===== src/rtl/tl_pkg.sv =====
// Shared types and constants for the transaction-layer egress merge path.
// Holds the word layout, FSM state encoding and counter read-back select codes.
package tl_pkg;

  localparam int DATA_W  = 12;
  localparam int CLS_LSB = 8;
  localparam int CLS_MSB = 9;
  localparam int NSRC    = 4;

  typedef enum logic [1:0] {
    ST_RESET  = 2'd0,
    ST_INIT   = 2'd1,
    ST_IDLE   = 2'd2,
    ST_ACTIVE = 2'd3
  } tl_state_e;

  localparam logic [2:0] IDX_P0  = 3'd0;
  localparam logic [2:0] IDX_P1  = 3'd1;
  localparam logic [2:0] IDX_P2  = 3'd2;
  localparam logic [2:0] IDX_P3  = 3'd3;
  localparam logic [2:0] IDX_OCC = 3'd4;

  // Stamp the source class into the class field of a forwarded word.
  function automatic logic [DATA_W-1:0] tag_class(input logic [DATA_W-1:0] word,
                                                  input logic [1:0]        cls);
    logic [DATA_W-1:0] t;
    t = word;
    t[CLS_MSB:CLS_LSB] = cls;
    return t;
  endfunction

endpackage


===== src/rtl/tl_sync_fifo.sv =====
// Single-clock FIFO with combinational head word; pushes while full and pops
// while empty are ignored, so callers decide what those events mean.
module tl_sync_fifo #(
  parameter int DEPTH = 4,
  parameter int WIDTH = 12
) (
  input  logic                         clk,
  input  logic                         reset,
  input  logic                         push,
  input  logic                         pop,
  input  logic [WIDTH-1:0]             wdata,
  output logic [WIDTH-1:0]             rdata,
  output logic                         full,
  output logic                         empty,
  output logic [$clog2(DEPTH+1)-1:0]   count
);

  localparam int PTR_W = (DEPTH > 1) ? $clog2(DEPTH) : 1;
  localparam int CNT_W = $clog2(DEPTH + 1);

  logic [WIDTH-1:0] mem_r [DEPTH];
  logic [PTR_W-1:0] wr_ptr_r;
  logic [PTR_W-1:0] rd_ptr_r;
  logic [CNT_W-1:0] count_r;
  logic             wr_en_s;
  logic             rd_en_s;

  function automatic logic [PTR_W-1:0] next_ptr(input logic [PTR_W-1:0] p);
    return (p == PTR_W'(DEPTH - 1)) ? '0 : p + PTR_W'(1);
  endfunction

  assign wr_en_s = push && (count_r != CNT_W'(DEPTH));
  assign rd_en_s = pop && (count_r != '0);
  assign rdata   = mem_r[rd_ptr_r];
  assign full    = (count_r == CNT_W'(DEPTH));
  assign empty   = (count_r == '0);
  assign count   = count_r;

  // Storage array; contents are don't-care whenever the count says empty.
  always_ff @(posedge clk) begin
    if (wr_en_s) begin
      mem_r[wr_ptr_r] <= wdata;
    end
  end

  // Pointers and occupancy; simultaneous push and pop leave the count unchanged.
  always_ff @(posedge clk) begin
    if (reset) begin
      wr_ptr_r <= '0;
      rd_ptr_r <= '0;
      count_r  <= '0;
    end else begin
      if (wr_en_s) wr_ptr_r <= next_ptr(wr_ptr_r);
      if (rd_en_s) rd_ptr_r <= next_ptr(rd_ptr_r);
      count_r <= count_r + CNT_W'(wr_en_s) - CNT_W'(rd_en_s);
    end
  end

endmodule


===== src/rtl/tl_merge_arbiter.sv =====
// Merges four per-class input queues into one output queue with a strict-priority
// arbiter (P0 highest), threshold throttling and per-source forwarded-word counters.
module tl_merge_arbiter
  import tl_pkg::*;
#(
  parameter int         IN_DEPTH   = 4,
  parameter int         OUT_DEPTH  = 8,
  parameter int         CNT_W      = 5,
  parameter logic [2:0] UB_DEFAULT = 3'd1,
  parameter logic [2:0] UA_DEFAULT = 3'd6
) (
  input  logic              clk,
  input  logic              reset,
  input  logic              init,
  input  logic [2:0]        umbral_bajo,
  input  logic [2:0]        umbral_alto,
  input  logic              push_in_p0,
  input  logic              push_in_p1,
  input  logic              push_in_p2,
  input  logic              push_in_p3,
  input  logic [DATA_W-1:0] data_in_p0,
  input  logic [DATA_W-1:0] data_in_p1,
  input  logic [DATA_W-1:0] data_in_p2,
  input  logic [DATA_W-1:0] data_in_p3,
  output logic              full_in_p0,
  output logic              full_in_p1,
  output logic              full_in_p2,
  output logic              full_in_p3,
  input  logic              pop_out,
  output logic [DATA_W-1:0] data_out,
  output logic              empty_out,
  output logic              almost_full_out,
  output logic              almost_empty_out,
  input  logic              req,
  input  logic [2:0]        idx,
  output logic              counter_valid,
  output logic [CNT_W-1:0]  counter_out,
  output logic              idle,
  output logic              error
);

  localparam int ICNT_W = $clog2(IN_DEPTH + 1);
  localparam int OCNT_W = $clog2(OUT_DEPTH + 1);

  logic [DATA_W-1:0] din_s   [NSRC];
  logic [DATA_W-1:0] head_s  [NSRC];
  logic [ICNT_W-1:0] icount_s[NSRC];
  logic [NSRC-1:0]   push_s, pop_s, full_s, empty_s, nonempty_next_s;
  logic [1:0]        src_s;
  logic              grant_s, room_s, out_pop_s, out_full_s, out_empty_s, err_set_s;
  logic [DATA_W-1:0] fwd_s, out_head_s;
  logic [OCNT_W-1:0] out_count_s, out_count_next_s;
  logic [2:0]        ub_next_s, ua_next_s, ub_r, ua_r;
  logic [CNT_W-1:0]  sel_s, cout_r;
  logic [CNT_W-1:0]  cnt_r [NSRC];
  logic [DATA_W-1:0] data_out_r;
  logic              af_r, ae_r, cval_r, err_r, idle_r;
  tl_state_e         state_r, state_next_s;

  assign din_s[0] = data_in_p0;
  assign din_s[1] = data_in_p1;
  assign din_s[2] = data_in_p2;
  assign din_s[3] = data_in_p3;
  assign push_s   = {push_in_p3, push_in_p2, push_in_p1, push_in_p0};
  assign {full_in_p3, full_in_p2, full_in_p1, full_in_p0} = full_s;

  for (genvar k = 0; k < NSRC; k++) begin : g_in
    tl_sync_fifo #(.DEPTH(IN_DEPTH), .WIDTH(DATA_W)) u_fifo (
      .clk(clk), .reset(reset), .push(push_s[k]), .pop(pop_s[k]), .wdata(din_s[k]),
      .rdata(head_s[k]), .full(full_s[k]), .empty(empty_s[k]), .count(icount_s[k])
    );
  end

  tl_sync_fifo #(.DEPTH(OUT_DEPTH), .WIDTH(DATA_W)) u_out_fifo (
    .clk(clk), .reset(reset), .push(grant_s), .pop(pop_out), .wdata(fwd_s),
    .rdata(out_head_s), .full(out_full_s), .empty(out_empty_s), .count(out_count_s)
  );

  // Strict-priority grant, gated by the registered occupancy against the high threshold.
  always_comb begin
    grant_s = 1'b0;
    src_s   = 2'd0;
    room_s  = (out_count_s < OCNT_W'(ua_r)) && !out_full_s;
    if ((state_r == ST_ACTIVE) && room_s) begin
      if (!empty_s[0]) begin
        grant_s = 1'b1; src_s = 2'd0;
      end else if (!empty_s[1]) begin
        grant_s = 1'b1; src_s = 2'd1;
      end else if (!empty_s[2]) begin
        grant_s = 1'b1; src_s = 2'd2;
      end else if (!empty_s[3]) begin
        grant_s = 1'b1; src_s = 2'd3;
      end else begin
        grant_s = 1'b0;
      end
    end else begin
      grant_s = 1'b0;
    end
    pop_s = grant_s ? (NSRC'(1) << src_s) : '0;
    fwd_s = tag_class(head_s[src_s], src_s);
  end

  // Post-edge occupancy: lets IDLE wake on the push edge so a word moves one edge later.
  always_comb begin
    nonempty_next_s = '0;
    for (int k = 0; k < NSRC; k++) begin
      nonempty_next_s[k] = (icount_s[k] + ICNT_W'(push_s[k] && !full_s[k])
                            - ICNT_W'(pop_s[k])) != '0;
    end
    out_pop_s        = pop_out && !out_empty_s;
    out_count_next_s = out_count_s + OCNT_W'(grant_s) - OCNT_W'(out_pop_s);
    err_set_s        = (pop_out && out_empty_s) || (|(push_s & full_s));
  end

  // Next-state logic and threshold capture window.
  always_comb begin
    state_next_s = state_r;
    case (state_r)
      ST_RESET:  state_next_s = init ? ST_INIT : ST_IDLE;
      ST_INIT:   state_next_s = init ? ST_INIT : ST_IDLE;
      ST_IDLE:   state_next_s = init ? ST_INIT : (|nonempty_next_s ? ST_ACTIVE : ST_IDLE);
      ST_ACTIVE: state_next_s = init ? ST_INIT : (|nonempty_next_s ? ST_ACTIVE : ST_IDLE);
      default:   state_next_s = ST_RESET;
    endcase
    if ((state_r == ST_INIT) && init) begin
      ub_next_s = umbral_bajo;
      ua_next_s = umbral_alto;
    end else begin
      ub_next_s = ub_r;
      ua_next_s = ua_r;
    end
  end

  // Counter read-back select; unused codes read as zero.
  always_comb begin
    case (idx)
      IDX_P0:  sel_s = cnt_r[0];
      IDX_P1:  sel_s = cnt_r[1];
      IDX_P2:  sel_s = cnt_r[2];
      IDX_P3:  sel_s = cnt_r[3];
      IDX_OCC: sel_s = CNT_W'(out_count_s);
      default: sel_s = '0;
    endcase
  end

  // State, thresholds, output word, flags, counters and sticky error.
  always_ff @(posedge clk) begin
    if (reset) begin
      state_r    <= ST_RESET;
      ub_r       <= UB_DEFAULT;
      ua_r       <= UA_DEFAULT;
      data_out_r <= '0;
      af_r       <= 1'b0;
      ae_r       <= 1'b1;
      cval_r     <= 1'b0;
      cout_r     <= '0;
      err_r      <= 1'b0;
      idle_r     <= 1'b0;
      for (int k = 0; k < NSRC; k++) cnt_r[k] <= '0;
    end else begin
      state_r <= state_next_s;
      ub_r    <= ub_next_s;
      ua_r    <= ua_next_s;
      if (out_pop_s) data_out_r <= out_head_s;
      af_r    <= (out_count_next_s >= OCNT_W'(ua_next_s));
      ae_r    <= (out_count_next_s <= OCNT_W'(ub_next_s));
      if (grant_s) cnt_r[src_s] <= cnt_r[src_s] + CNT_W'(1);
      cval_r  <= req;
      if (req) cout_r <= sel_s;
      if (err_set_s) err_r <= 1'b1;
      idle_r  <= (state_next_s == ST_IDLE);
    end
  end

  assign data_out         = data_out_r;
  assign empty_out        = out_empty_s;
  assign almost_full_out  = af_r;
  assign almost_empty_out = ae_r;
  assign counter_valid    = cval_r;
  assign counter_out      = cout_r;
  assign idle             = idle_r;
  assign error            = err_r;

endmodule


===== config.mk =====
export PLATFORM = asap7
export DESIGN_NAME = tl_merge_arbiter
export DESIGN_NICKNAME = d
export VERILOG_FILES = /design/src/rtl/tl_pkg.sv /design/src/rtl/tl_sync_fifo.sv /design/src/rtl/tl_merge_arbiter.sv
export SDC_FILE = /design/constraint.sdc
export NUM_CORES = 1
export LEC_CHECK = 0
export BUFFER_PORTS_ARGS = -buffer_cell BUFx3_ASAP7_75t_R
export CAP_MARGIN = 40
export CORE_MARGIN = 1
export CORE_UTILIZATION = 62
export CORNER = TC
export CTS_CLUSTER_DIAMETER = 8
export CTS_CLUSTER_SIZE = 25
export DETAILED_ROUTE_END_ITERATION = 12
export PLACE_DENSITY = 0.79
export SETUP_SLACK_MARGIN = 15.0
export SLEW_MARGIN = 30
export SYNTH_ARGS = -nofsm -noshare
export SYNTH_HDL_FRONTEND = slang
export SYNTH_HIERARCHICAL = 1
export SYNTH_MINIMUM_KEEP_SIZE = 0
export SYNTH_SLANG_ARGS = --single-unit

===== constraint.sdc =====
# times in ps, capacitances in fF
create_clock -name clk -period 680 [get_ports clk]
set_input_delay 34 -clock clk [delete_from_list [all_inputs] [get_ports clk]]
set_output_delay 34 -clock clk [all_outputs]
set_load 0.5 [all_outputs]

# --- After elaboration in Yosys (flattened, before gate mapping) ---
# Memory sizes are Yosys's and may differ from the RTL's. A register that Yosys moved wholly into a read port is not among the register bits.
# Cells that the tools add are included.
word_totals:
  register_bits: 56
  latch_bits: 0
  ram_bits: 308
  mem_bits_ro: 0
  in_bits: 66
  wordCells: 200
  mem_count: 6
memory_table:
  columns: ["memory", "words", "width", "read_ports", "rd_clocked_by_memory_dff", "write_ports", "line", "rtl"]
  rows:
  - ["u_out_fifo.mem_r", 8, 12, 1, 1, 1, "tl_sync_fifo.sv:21", "logic [WIDTH-1:0] mem_r [DEPTH];"]
  - ["g_in[0].u_fifo.mem_r", 4, 12, 1, 1, 1, "tl_sync_fifo.sv:21", null]
  - ["g_in[1].u_fifo.mem_r", 4, 12, 1, 1, 1, "tl_sync_fifo.sv:21", null]
  - ["g_in[2].u_fifo.mem_r", 4, 12, 1, 1, 1, "tl_sync_fifo.sv:21", null]
  - ["g_in[3].u_fifo.mem_r", 4, 12, 1, 1, 1, "tl_sync_fifo.sv:21", null]
  - ["cnt_r", 4, 5, 5, 0, 4, "tl_merge_arbiter.sv:55", "logic [CNT_W-1:0] cnt_r [NSRC];"]
op_classes:
  addsub: 31
  n_mul: 0
  n_div: 0
  n_lt_le_gt_ge: 4
  eq_ne: 28
  n_shift: 1
  muxes: 57
  bitwise: 2
  n_reduce_logical: 47
ops:
  columns: ["op", "count"]
  rows:
  - ["2-bit two-way mux", 24]
  - ["5-bit case mux with 5 select lines", 1]
  - ["3-bit by 1-bit adder with 3-bit output", 8]
  - ["12-bit binary-select mux with 2-bit select", 1]
  - ["12-bit two-way mux", 2]
  - ["3-bit nonzero test", 8]
  - ["3-bit by 1-bit subtractor with 3-bit output", 8]
  - ["2-bit == test, second input constant", 11]
  - ["1-bit two-way mux", 22]
  - ["3-bit == test, second input constant", 7]
  - ["1-bit logical AND", 19]
  - ["2-bit by 1-bit adder with 2-bit output, second input constant", 8]
  - ["3-bit logical NOT", 5]
  - ["3-bit two-way mux", 4]
  - ["3-bit inequality test, second input constant", 4]
  - ["4-bit by 1-bit adder with 4-bit output", 2]
  - ["4-bit OR reduction", 2]
  - ["4-bit by 1-bit subtractor with 4-bit output", 2]
  - ["3-bit by 1-bit adder with 3-bit output, second input constant", 2]
  - ["3-bit by 2-bit == test with 1-bit output, second input constant", 2]
  - ["1-bit logical NOT", 6]
  - ["5-bit by 1-bit adder with 5-bit output, second input constant", 1]
  - ["5-bit two-way mux", 1]
  - ["5-bit OR reduction", 1]
  - ["18 further kinds", 19]

# --- Logic depth before layout (Yosys ltp) ---
# Gate-level depths: netlist of run 1.
logic_depth:
  ltp_word: 15
  mapped_depth: 15

# --- Modules after synthesis ---
# Netlist of run 1, hierarchy kept.
modules_own_cells:
  columns: ["mod", "n_inst", "cells_each", "area_each_um2"]
  rows:
  - ["tl_sync_fifo at g_in[1].u_fifo ...", 2, 318, 39.760]
  - ["tl_sync_fifo at u_out_fifo", 1, 625, 75.685]
  - ["tl_merge_arbiter", 1, 410, 48.639]
  - ["tl_sync_fifo at g_in[2].u_fifo", 1, 318, 39.745]
  - ["tl_sync_fifo at g_in[0].u_fifo", 1, 317, 39.687]

# --- Worst setup path before layout of run 1 ---
# OpenSTA, ideal clock, no wires.
synth_path:
  kind: "flip-flop to flip-flop"
  from: "register u_out_fifo.count_r[2], in the netlist u_out_fifo/count[2]"
  to: "register u_out_fifo.count_r[2], in the netlist u_out_fifo/count[2]"
  setup_time_ps: 18.7
  arrival_time_ps: 519.2
  path_slack_ps: 142.0
  path_stages_with_launch: 15
  n_path_buf: 1
  path_cell_list: "DFFHQNx1 > AND3x4 > AND2x2 > OR4x1 > OR2x2 > BUFx6f > OR3x2 > INVx1 > INVx1 > AO21x1 > OA211x2 > FAx1 > XNOR2x2 > XNOR2x2 > AND2x2"
synth_between:
  elab_chain_len: 8
synth_lines:
  columns: ["item", "line", "rtl"]
  rows:
  - ["start, declared", "tl_sync_fifo.sv:24", "logic [CNT_W-1:0] count_r;"]
  - ["start signal, assigned", "tl_sync_fifo.sv:55", "count_r <= count_r + CNT_W'(wr_en_s) - CNT_W'(rd_en_s);"]
  - ["4-bit == test", "tl_sync_fifo.sv:35", "assign full = (count_r == CNT_W'(DEPTH));"]
  - ["via out_full_s", "tl_merge_arbiter.sv:50", "logic grant_s, room_s, out_pop_s, out_full_s, out_empty_s, err_set_s;"]
  - ["1-bit logical NOT", "tl_merge_arbiter.sv:83", "room_s = (out_count_s < OCNT_W'(ua_r)) && !out_full_s;"]
  - ["1-bit logical AND", "tl_merge_arbiter.sv:83", null]
  - ["1-bit logical AND", "tl_merge_arbiter.sv:84", "if ((state_r == ST_ACTIVE) && room_s) begin"]
  - ["1-bit two-way mux", "tl_merge_arbiter.sv:84", null]
  - ["via grant_s", "tl_merge_arbiter.sv:50", null]
  - ["1-bit logical AND", "tl_sync_fifo.sv:32", "assign wr_en_s = push && (count_r != CNT_W'(DEPTH));"]
  - ["4-bit by 1-bit adder with 4-bit output", "tl_sync_fifo.sv:55", null]
  - ["4-bit by 1-bit subtractor with 4-bit output", "tl_sync_fifo.sv:55", null]
# The timed path passes the listed nets, and every way through them passes these cells.
# A chain may end at the register's enable or synchronous reset.

# --- Worst setup path in the final report of run 1 ---
# Ends and elaborated chain as after synthesis.

==> results of run 1 <==
-- sequential cells by signal, indices dropped and copies added, names as in the netlist, 4 cells and up, named ones only --
signal	flops
cnt_r	20
counter_out	5
data_out	12
g_in.u_fifo/count	12
g_in.u_fifo/mem_r	160
g_in.u_fifo/rd_ptr_r	8
g_in.u_fifo/wr_ptr_r	8
u_out_fifo/count	4
u_out_fifo/mem_r	96
-- critical path, stage by stage (launching register included) --
cell,delay (ps)
DFFHQNx1,76
AND3x4,45
AND2x2,22
OR4x1,44
OR2x2,38
OR3x2,51
INVx1,37
INVx1,31
AO21x1,43
OA211x2,49
FAx1,27
XNOR2x2,41
XNOR2x2,28
AND2x2,19
-- routing by layer --
metal,wire [µm],part of all wire
M2,1920,0.38
M3,2560,0.51
M4,434,0.087
M5,96,0.019
M6,0,0
M7,0,0
-- worst min-delay path by stage --
stage / endpoint / from / slack, ps / cells past startpoint
after floorplan: g_in[0].u_fifo/wr_ptr_r[1]$_SDFFE_PP0P_ / reset / 29 / 1
after global placement: state_r[1]$_SDFF_PP0_ / init / 54 / 2
after detailed placement: state_r[1]$_SDFF_PP0_ / init / 54 / 2
after CTS: error$_SDFFE_PP0P_ / push_in_p2 / 0.2 / 4
after global routing: g_in[0].u_fifo/mem_r[3][3]$_DFFE_PP_ / data_in_p0[3] / 0.03 / 5
final: g_in[1].u_fifo/mem_r[0][7]$_DFFE_PP_ / data_in_p1[7] / 5 / 5
-- metrics by stage --
step / setup slack [ps] / total power [mW] / hold slack, ps
floorplan: 142 / 1.82 / 28.7
global placement: 124 / 1.87 / 54.0
detailed placement: 116 / 1.89 / 54.3
CTS: 120 / 2.29 / 0.165
global route: 100 / 2.36 / 0.0284
finish: 115 / 2.29 / 5.40
-- timing repair --
item,4_1_cts,5_1_grt
hold buffers,195,10
gates resized for setup,0,0
endpoints found under the hold margin,200,10
endpoints found under the setup margin,0,0
-- power by group through the flow --
stage	Combinational [mW]	Clock (mW)	Sequential (mW)
3_3_place_gp	0.799	0	1.07
4_1_cts	0.864	0.377	1.05
5_1_grt	0.909	0.395	1.06
6_report	0.868	0.375	1.05
2_1_floorplan	0.769	0	1.05
3_5_place_dp	0.809	0	1.08
-- cell type report --
| class | count | area [µm²] | area share |
|---|---|---|---|
| Tap cell | 152 | 4.43 | 0.0157 |
| Inverter | 308 | 13.5 | 0.0479 |
| Clock buffer | 28 | 4.71 | 0.0166 |
| Clock inverter | 13 | 3.15 | 0.0111 |
| Timing Repair Buffer | 301 | 23.6 | 0.0833 |
| Multi-Input combinational cell | 1318 | 130 | 0.460 |
| Sequential cell | 355 | 104 | 0.366 |
==> flow_metrics.tcl, run 1 <==
set metrics [dict create \
    dp_cells 2229 \
    grt_pass1_wl_um 7940 \
    routed_wl_um 5010 \
    switchingPower_uw 719 \
    postCtsSetupBuffers 0 \
    insertion_delay_ps 105 \
    p_seq_frac 0.457 \
    clk_root_buffer_cell "BUFx4" \
    reg2reg_slack_ps 115 \
    grt.total_usage 0.116 \
    mostFrequentLayoutCell "DFFHQNx1" \
    cts_tree "built" \
    clk_path_buf_depth 3 \
    cts_made_buffers 23 \
    die_x_um 22.6 \
    fillers 2147 \
    stdcell_area_um2 283 \
    status "completed" \
    drtIter0Drc 371 \
    top_usage_layer "M2" \
    fin_crit_sh 0.831 \
    worstMarginPinSlew_ps 187 \
    clk_pin_slew_ps 28 \
    p_sw_frac 0.314 \
    start_util 0.624 \
    firstDrtPassIters 4 \
    timing.fmax_ghz 1.77 \
    power_density_nw_per_um2 8100 \
    fin_cells 2475 \
    p_leak_nw 248 \
    rr_worst_depth 13 \
    slew_headroom 0.415 \
    drcViolationCount 0 \
    critPathArrivalTime_ps 658 \
    clockPowerShare 0.164 \
    critPathKind "register to register" \
    m4_usage 0.0194 \
    ys_warn_count 37 \
    m2_usage 0.274 \
    combPwrFrac 0.379 \
    setup_viol 0 \
    clock_sinks 355 \
    viasPerCell 7.37 \
    wl_per_cell_um 2.03 \
    final_cell_mix "DFFHQNx1, INVx1, AO21x1" \
    syn_nets 2218 \
    die_h_um 22.6 \
    synthesis.area_um2 263 \
    skew_ps 10.6 \
    rsz0062_at_grt "no" \
    hpwlAfterDp_um 3360 \
    nNetsFinal 2379 \
    dpl_cell_area_um2 260 \
    crit_end "u_out_fifo/count[2]$_SDFF_PP0_" \
    postLayoutCoreUtil 0.670 \
    core-area_um2 422 \
    htree_levels 1 \
    final_layout_size_suffix_gt1_frac 0.327 \
    vias 18200 \
    die-area_um2 511 \
    ant_nets 0 \
    synth_area_per_cell_um2 0.123 \
    maxCapViolCount 0 \
    irDropWorstVdd_mv 3.14 \
    io_pins 93 \
    io_buffers 84 \
    syn_inst 2146 \
    gp_congestion 0.567 \
    hold_violations 0 \
    area_growth_pct 7.49 \
    maxSlewViolCount 0 \
    grt-ovfl-total 0 \
    fin_setup_tns_ps 0 \
    grtUsagem3 0.249 \
    p_int_mw 1.57 \
    critPathMaxFanout 10 \
    min_period_ps 565 \
    antennaDiodeCount 0 \
    grt_max_degree 46 \
    worstPathRequired_ps 773 \
    cp-start-kind "register" \
    crit_start "u_out_fifo/count[2]$_SDFF_PP0_" \
    r2r-start "u_out_fifo/count[2]$_SDFF_PP0_" \
    rows 76 \
    r2r_end "u_out_fifo/count[2]$_SDFF_PP0_" \
    hold_class "input port to register" \
    grt_pass1_vias 16300 \
    end_kind "register" \
]
Power figures use the tool's default switching activity.
==> inputs of run 2 (changes only) <==
--- a/config.mk
+++ b/config.mk
@@ -5,15 +5,16 @@
 export SDC_FILE = /design/constraint.sdc
 export NUM_CORES = 1
 export LEC_CHECK = 0
+export ABC_AREA = 1
 export BUFFER_PORTS_ARGS = -buffer_cell BUFx3_ASAP7_75t_R
 export CAP_MARGIN = 40
 export CORE_MARGIN = 1
-export CORE_UTILIZATION = 62
+export CORE_UTILIZATION = 56
 export CORNER = TC
 export CTS_CLUSTER_DIAMETER = 8
 export CTS_CLUSTER_SIZE = 25
 export DETAILED_ROUTE_END_ITERATION = 12
-export PLACE_DENSITY = 0.79
+export PLACE_DENSITY = 0.76
 export SETUP_SLACK_MARGIN = 15.0
 export SLEW_MARGIN = 30
 export SYNTH_ARGS = -nofsm -noshare
==> constraint.sdc (replaced) <==
# times in ps, capacitances in fF
create_clock -name clk -period 470 [get_ports clk]
set_input_delay 23.5 -clock clk [delete_from_list [all_inputs] [get_ports clk]]
set_output_delay 23.5 -clock clk [all_outputs]
set_load 0.5 [all_outputs]
==> run 2 against run 1 <==
  * Sequential cell count unchanged
  * Sequential power increased by 47%
  * Non-clock buffer count increased by 41
  * Critical path type unchanged
==> flow_metrics.tcl, run 2 <==
set metrics [dict create \
    nNetsFinal 2281 \
    final_cell_mix "AO21x1, DFFHQNx1, OAI21x1" \
    p_leak_nw 249 \
    firstDrtPassIters 4 \
    rr_worst_depth 14 \
    core-area_um2 456 \
    antennaDiodeCount 0 \
    cts_tree "built" \
    fin_crit_sh 0.947 \
    regMostFlops "g_in.u_fifo/mem_r" \
    power_density_nw_per_um2 12300 \
    die-area_um2 549 \
    ys_warn_count 37 \
    htree_levels 1 \
    grt-ovfl-total 0 \
    io_pins 93 \
    irDropWorstVdd_mv 6.89 \
    routed_wl_um 4940 \
    dpl_cell_area_um2 258 \
    die_h_um 23.4 \
    min_period_ps 445 \
    end_kind "register" \
    setup_viol 0 \
    syn_inst 1989 \
    rsz0062_at_grt "yes" \
    rows 79 \
    syn_nets 2061 \
    wl_per_cell_um 2.07 \
    fin_setup_tns_ps 0 \
    worstPathRequired_ps 558 \
    io_buffers 84 \
    viasPerCell 7.41 \
    die_x_um 23.4 \
    synth_area_per_cell_um2 0.129 \
    gp_congestion 0.558 \
    largest_reg_flops 160 \
    area_growth_pct 11.4 \
    status "completed" \
    critPathMaxFanout 24 \
    hold_violations 0 \
    grt_pass1_wl_um 7800 \
    clock_sinks 355 \
    clk_pin_slew_ps 19 \
    ant_nets 0 \
    grt_pass1_vias 16300 \
    critPathArrivalTime_ps 533 \
    worstMarginPinSlew_ps 193 \
    fin_cells 2381 \
    slew_headroom 0.396 \
    vias 17600 \
    clk_root_buffer_cell "BUFx8" \
    start_util 0.564 \
    stdcell_area_um2 286 \
    insertion_delay_ps 97 \
    hold_class "input port to register" \
    hpwlAfterDp_um 3280 \
    drtIter0Drc 399 \
    skew_ps 11.3 \
    clk_path_buf_depth 3 \
    hold_depth 6 \
    grt_max_degree 49 \
    final_layout_size_suffix_gt1_frac 0.245 \
    timing.fmax_ghz 2.25 \
    fillers 2302 \
    cp-start-kind "register" \
    maxCapViolCount 0 \
    total_power_mw 3.54 \
    critPathKind "register to register" \
    cts_made_buffers 23 \
    top_regs "g_in.u_fifo/mem_r x160, u_out_fifo/mem_r x96, cnt_r x20" \
    dp_cells 2123 \
    drcViolationCount 0 \
    grt.total_usage 0.104 \
    maxSlewViolCount 0 \
    mostFrequentLayoutCell "AO21x1" \
    synthesis.area_um2 257 \
]
## run 2: what timing repair did
action                     4_1_cts  5_1_grt
hold buffers                   209        3
gates resized for setup          0        7
setup endpoints to repair        0       99
setup buffers                    0        6
hold endpoints to repair       199        4
## run 2: per-layer routing
layer  routed length, µm  global-route usage  up-vias  part of all wire
M7                     0                   0        -                 0
M6                     0                   0        0                 0
M5                   101              0.0158        0             0.020
M1                     -                   -     7101                 -
M3                  2500               0.222      833              0.51
M4                   409              0.0159       78             0.083
M2                  1920               0.251     9629              0.39
## run 2: path summary, 6_finish.rpt
path                                     endpoint  slack, ps                               from
min          g_in[1].u_fifo/mem_r[1][3]$_DFFE_PP_          1                      data_in_p1[3]
max              u_out_fifo/mem_r[0][6]$_DFFE_PP_         25     u_out_fifo/count[1]$_SDFF_PP0_
max reg2reg      u_out_fifo/mem_r[0][6]$_DFFE_PP_         25     u_out_fifo/count[1]$_SDFF_PP0_
min reg2reg     u_out_fifo/mem_r[2][11]$_DFFE_PP_         52  u_out_fifo/mem_r[2][11]$_DFFE_PP_
## run 2: worst max-delay path, stage by stage (launching register included)
cell and delay, ps:
DFFHQNx2 71, NAND2x2 28, NOR2x1 20, NOR2x1 19
NAND2x1 13, NOR2x1 23, NAND2x2 18, NOR2x1 32
INVx1 19, AOI21x1 28, BUFx3 36, AND3x1 28
BUFx4 44, NOR2x1 18, AO21x2 27
## run 2: through the flow
stage,setup WS [ps],hold WS [ps],utilization
2_1_floorplan,11.3,16.3,-
3_3_place_gp,23.7,43.5,0.567
3_5_place_dp,21.9,43.6,0.567
4_1_cts,16.8,0.0514,0.626
5_1_grt,10.1,0.468,0.628
6_report,24.9,1.09,0.628
## run 2: layout make-up
class                   count  area [µm²]  share of cell area
repair buffers            342        27.2              0.0951
flip-flops and latches    355         104               0.362
inverters                 175        7.92              0.0277
well taps                 158        4.61              0.0161
clock inverters            14        4.13              0.0144
clock buffers              25        7.49              0.0262
multi-input cells        1312         131               0.459
## run 2: power breakdown
part | internal (mW) | switching (mW)
Clock | 0.370 | 0.371
Sequential | 1.38 | 0.155
Combinational | 0.625 | 0.634
Total | 2.37 | 1.16
==> inputs of run 3 (changes only) <==
--- a/config.mk
+++ b/config.mk
@@ -8,8 +8,10 @@
 export ABC_AREA = 1
 export BUFFER_PORTS_ARGS = -buffer_cell BUFx3_ASAP7_75t_R
 export CAP_MARGIN = 40
+export CELL_PAD_IN_SITES_DETAIL_PLACEMENT = 1
+export CELL_PAD_IN_SITES_GLOBAL_PLACEMENT = 2
 export CORE_MARGIN = 1
-export CORE_UTILIZATION = 56
+export CORE_UTILIZATION = 38
 export CORNER = TC
 export CTS_CLUSTER_DIAMETER = 8
 export CTS_CLUSTER_SIZE = 25
==> run 3 against run 2 <==
  * Hold slack better by 6.9 ps
  * Sequential cell count stayed put
  * Sequential share of layout area is 0.88 points lower
  * Wire length is 18% higher
  * Cell area is 2.5% higher
  * Largest cell class unchanged
  * Critical path type unchanged
  * Clock skew is 0.96 ps higher
==> flow_metrics.tcl, run 3 (synthesized netlist as in run 2, its figures left out) <==
set metrics [dict create \
    grt-ovfl-total 0 \
    worstPathRequired_ps 557 \
    viasPerCell 7.14 \
    antennaDiodeCount 0 \
    critPathKind "register to register" \
    cp_top_family "simple AND/OR/NAND/NOR gates" \
    core-area_um2 673 \
    htree_levels 1 \
    critPathMaxFanout 15 \
    vias 18000 \
    cts_tree "built" \
    grt.total_usage 0.0884 \
    setup_viol 0 \
    io_pins 93 \
    crit_buf_inv 2 \
    firstDrtPassIters 3 \
    p_leak_nw 258 \
    m2_length_um 2510 \
    ant_nets 0 \
    drcViolationCount 0 \
    end_kind "register" \
    drtIter0Drc 217 \
    worstMarginPinSlew_ps 188 \
    die_x_um 28.0 \
    cts_made_buffers 30 \
    gp_congestion 0.539 \
    grt_max_degree 49 \
    insertion_delay_ps 103 \
    mostFrequentLayoutCell "AO21x1" \
    grt_pass1_wl_um 9160 \
    cp_cell_sequence "NAND2x2 -> NOR2x1 -> NAND2x1 -> AND3x2 -> AND3x1 -> BUFx6f -> NAND2x1 -> OAI22x1 -> NOR2x1 -> INVx1 -> AOI21x1 -> OAI21x1 -> OAI21x1" \
    hold_violations 0 \
    start_util 0.382 \
    cp-start-kind "register" \
    final_cell_mix "AO21x1, DFFHQNx1, OAI21x1" \
    slew_headroom 0.414 \
    hold_class "input port to register" \
    clk_path_buf_depth 3 \
    rsz0062_at_grt "no" \
    dp_slack_ps 5.57 \
    min_period_ps 439 \
    fin_crit_sh 0.934 \
    area_growth_pct 14.2 \
    power_density_nw_per_um2 12700 \
    clk_root_buffer_cell "BUFx8" \
    timing.fmax_ghz 2.28 \
    wl_m4_um 302 \
    die_h_um 28.0 \
    wl_per_cell_um 2.32 \
    wl_m3_um 2930 \
    io_buffers 84 \
    largest_reg_flops 160 \
    maxSlewViolCount 0 \
    nNetsFinal 2327 \
    rows 96 \
    critPathArrivalTime_ps 526 \
    hpwlAfterDp_um 3850 \
    worst_path_max_delay_cell "DFFHQNx2" \
    total_power_mw 3.74 \
    setup_slack_ps 31.1 \
    fin_setup_tns_ps 0 \
    clock_sinks 355 \
    irDropWorstVdd_mv 4.69 \
    clk_pin_slew_ps 15 \
    grt_pass1_vias 17500 \
    skew_ps 12.2 \
    slowest_delay_ps 74 \
    final_layout_size_suffix_gt1_frac 0.267 \
    status "completed" \
    routed_wl_um 5840 \
    die-area_um2 785 \
    top_regs "g_in.u_fifo/mem_r x160, u_out_fifo/mem_r x96, cnt_r x20" \
    maxCapViolCount 0 \
    regMostFlops "g_in.u_fifo/mem_r" \
]
run 3: cell count changes in the layout (fill, tap and decap cells not counted), sizes merged:
| cell | delta |
|---|---|
| NOR2 | -1 |
| INV | +8 |
| CKINVDC | -7 |
| BUF | +56 |
run 3: worst register-to-register path, stage delays in order, from the launching register on:
cell and delay [ps]:
DFFHQNx2 74, NAND2x2 29, NOR2x1 27, NAND2x1 17, AND3x2 40, AND3x1 42
BUFx6f 35, NAND2x1 35, OAI22x1 21, NOR2x1 25, INVx1 18, AOI21x1 14
OAI21x1 31, OAI21x1 17
run 3: area by class of cell:
class	count	area, µm²
repair buffers	382	30.1
well taps	241	7.03
multi-input cells	1311	131
clock buffers	41	11.2
flip-flops and latches	355	104
fillers	4276	380
inverters	175	7.92
clock inverters	15	2.25
run 3: path summary, 6_finish.rpt:
kind / start / endpoint / slack (ps) / cells past startpoint
worst min-delay path: umbral_alto[1] / ua_r[1]$_SDFF_PP1_ / 8 / 5
worst min register to register: u_out_fifo/mem_r[5][10]$_DFFE_PP_ / u_out_fifo/mem_r[5][10]$_DFFE_PP_ / 51 / 1
worst max register to register: g_in[3].u_fifo/count[1]$_SDFF_PP0_ / cnt_r[2][4]$_SDFFCE_PN0P_ / 31 / 13
worst max-delay path: g_in[3].u_fifo/count[1]$_SDFF_PP0_ / cnt_r[2][4]$_SDFFCE_PN0P_ / 31 / 13
run 3: per-stage QoR:
stage                     area [µm²]   util  cells  hold slack, ps
final                            294  0.436   2520            8.00
after global routing             294  0.436   2520            2.71
after CTS                        293  0.435   2513           0.915
after detailed placement         261  0.388   2207            44.9
after global placement           261  0.388   2207            44.3
after floorplan                  257      -   1989            16.3
run 3: power by group:
part	internal, mW	total (mW)	switching [mW]
Combinational	0.640	1.29	0.648
Clock	0.522	0.909	0.387
Sequential	1.38	1.54	0.158
run 3: routing by layer:
layer / vias up / part of all wire / GRT usage
M1: 7203 / - / -
M7: - / 0 / 0
M6: 0 / 0 / 0
M5: 0 / 0.017 / 0.0114
M3: 551 / 0.50 / 0.188
M4: 81 / 0.052 / 0.0130
M2: 10200 / 0.43 / 0.214
run 3: repair_timing:
action	in CTS	in global routing
endpoints found under the setup margin	7	35
pin swaps	1	0
hold buffers	247	0
endpoints found under the hold margin	202	0
setup buffers	3	7
gates resized for setup	0	10
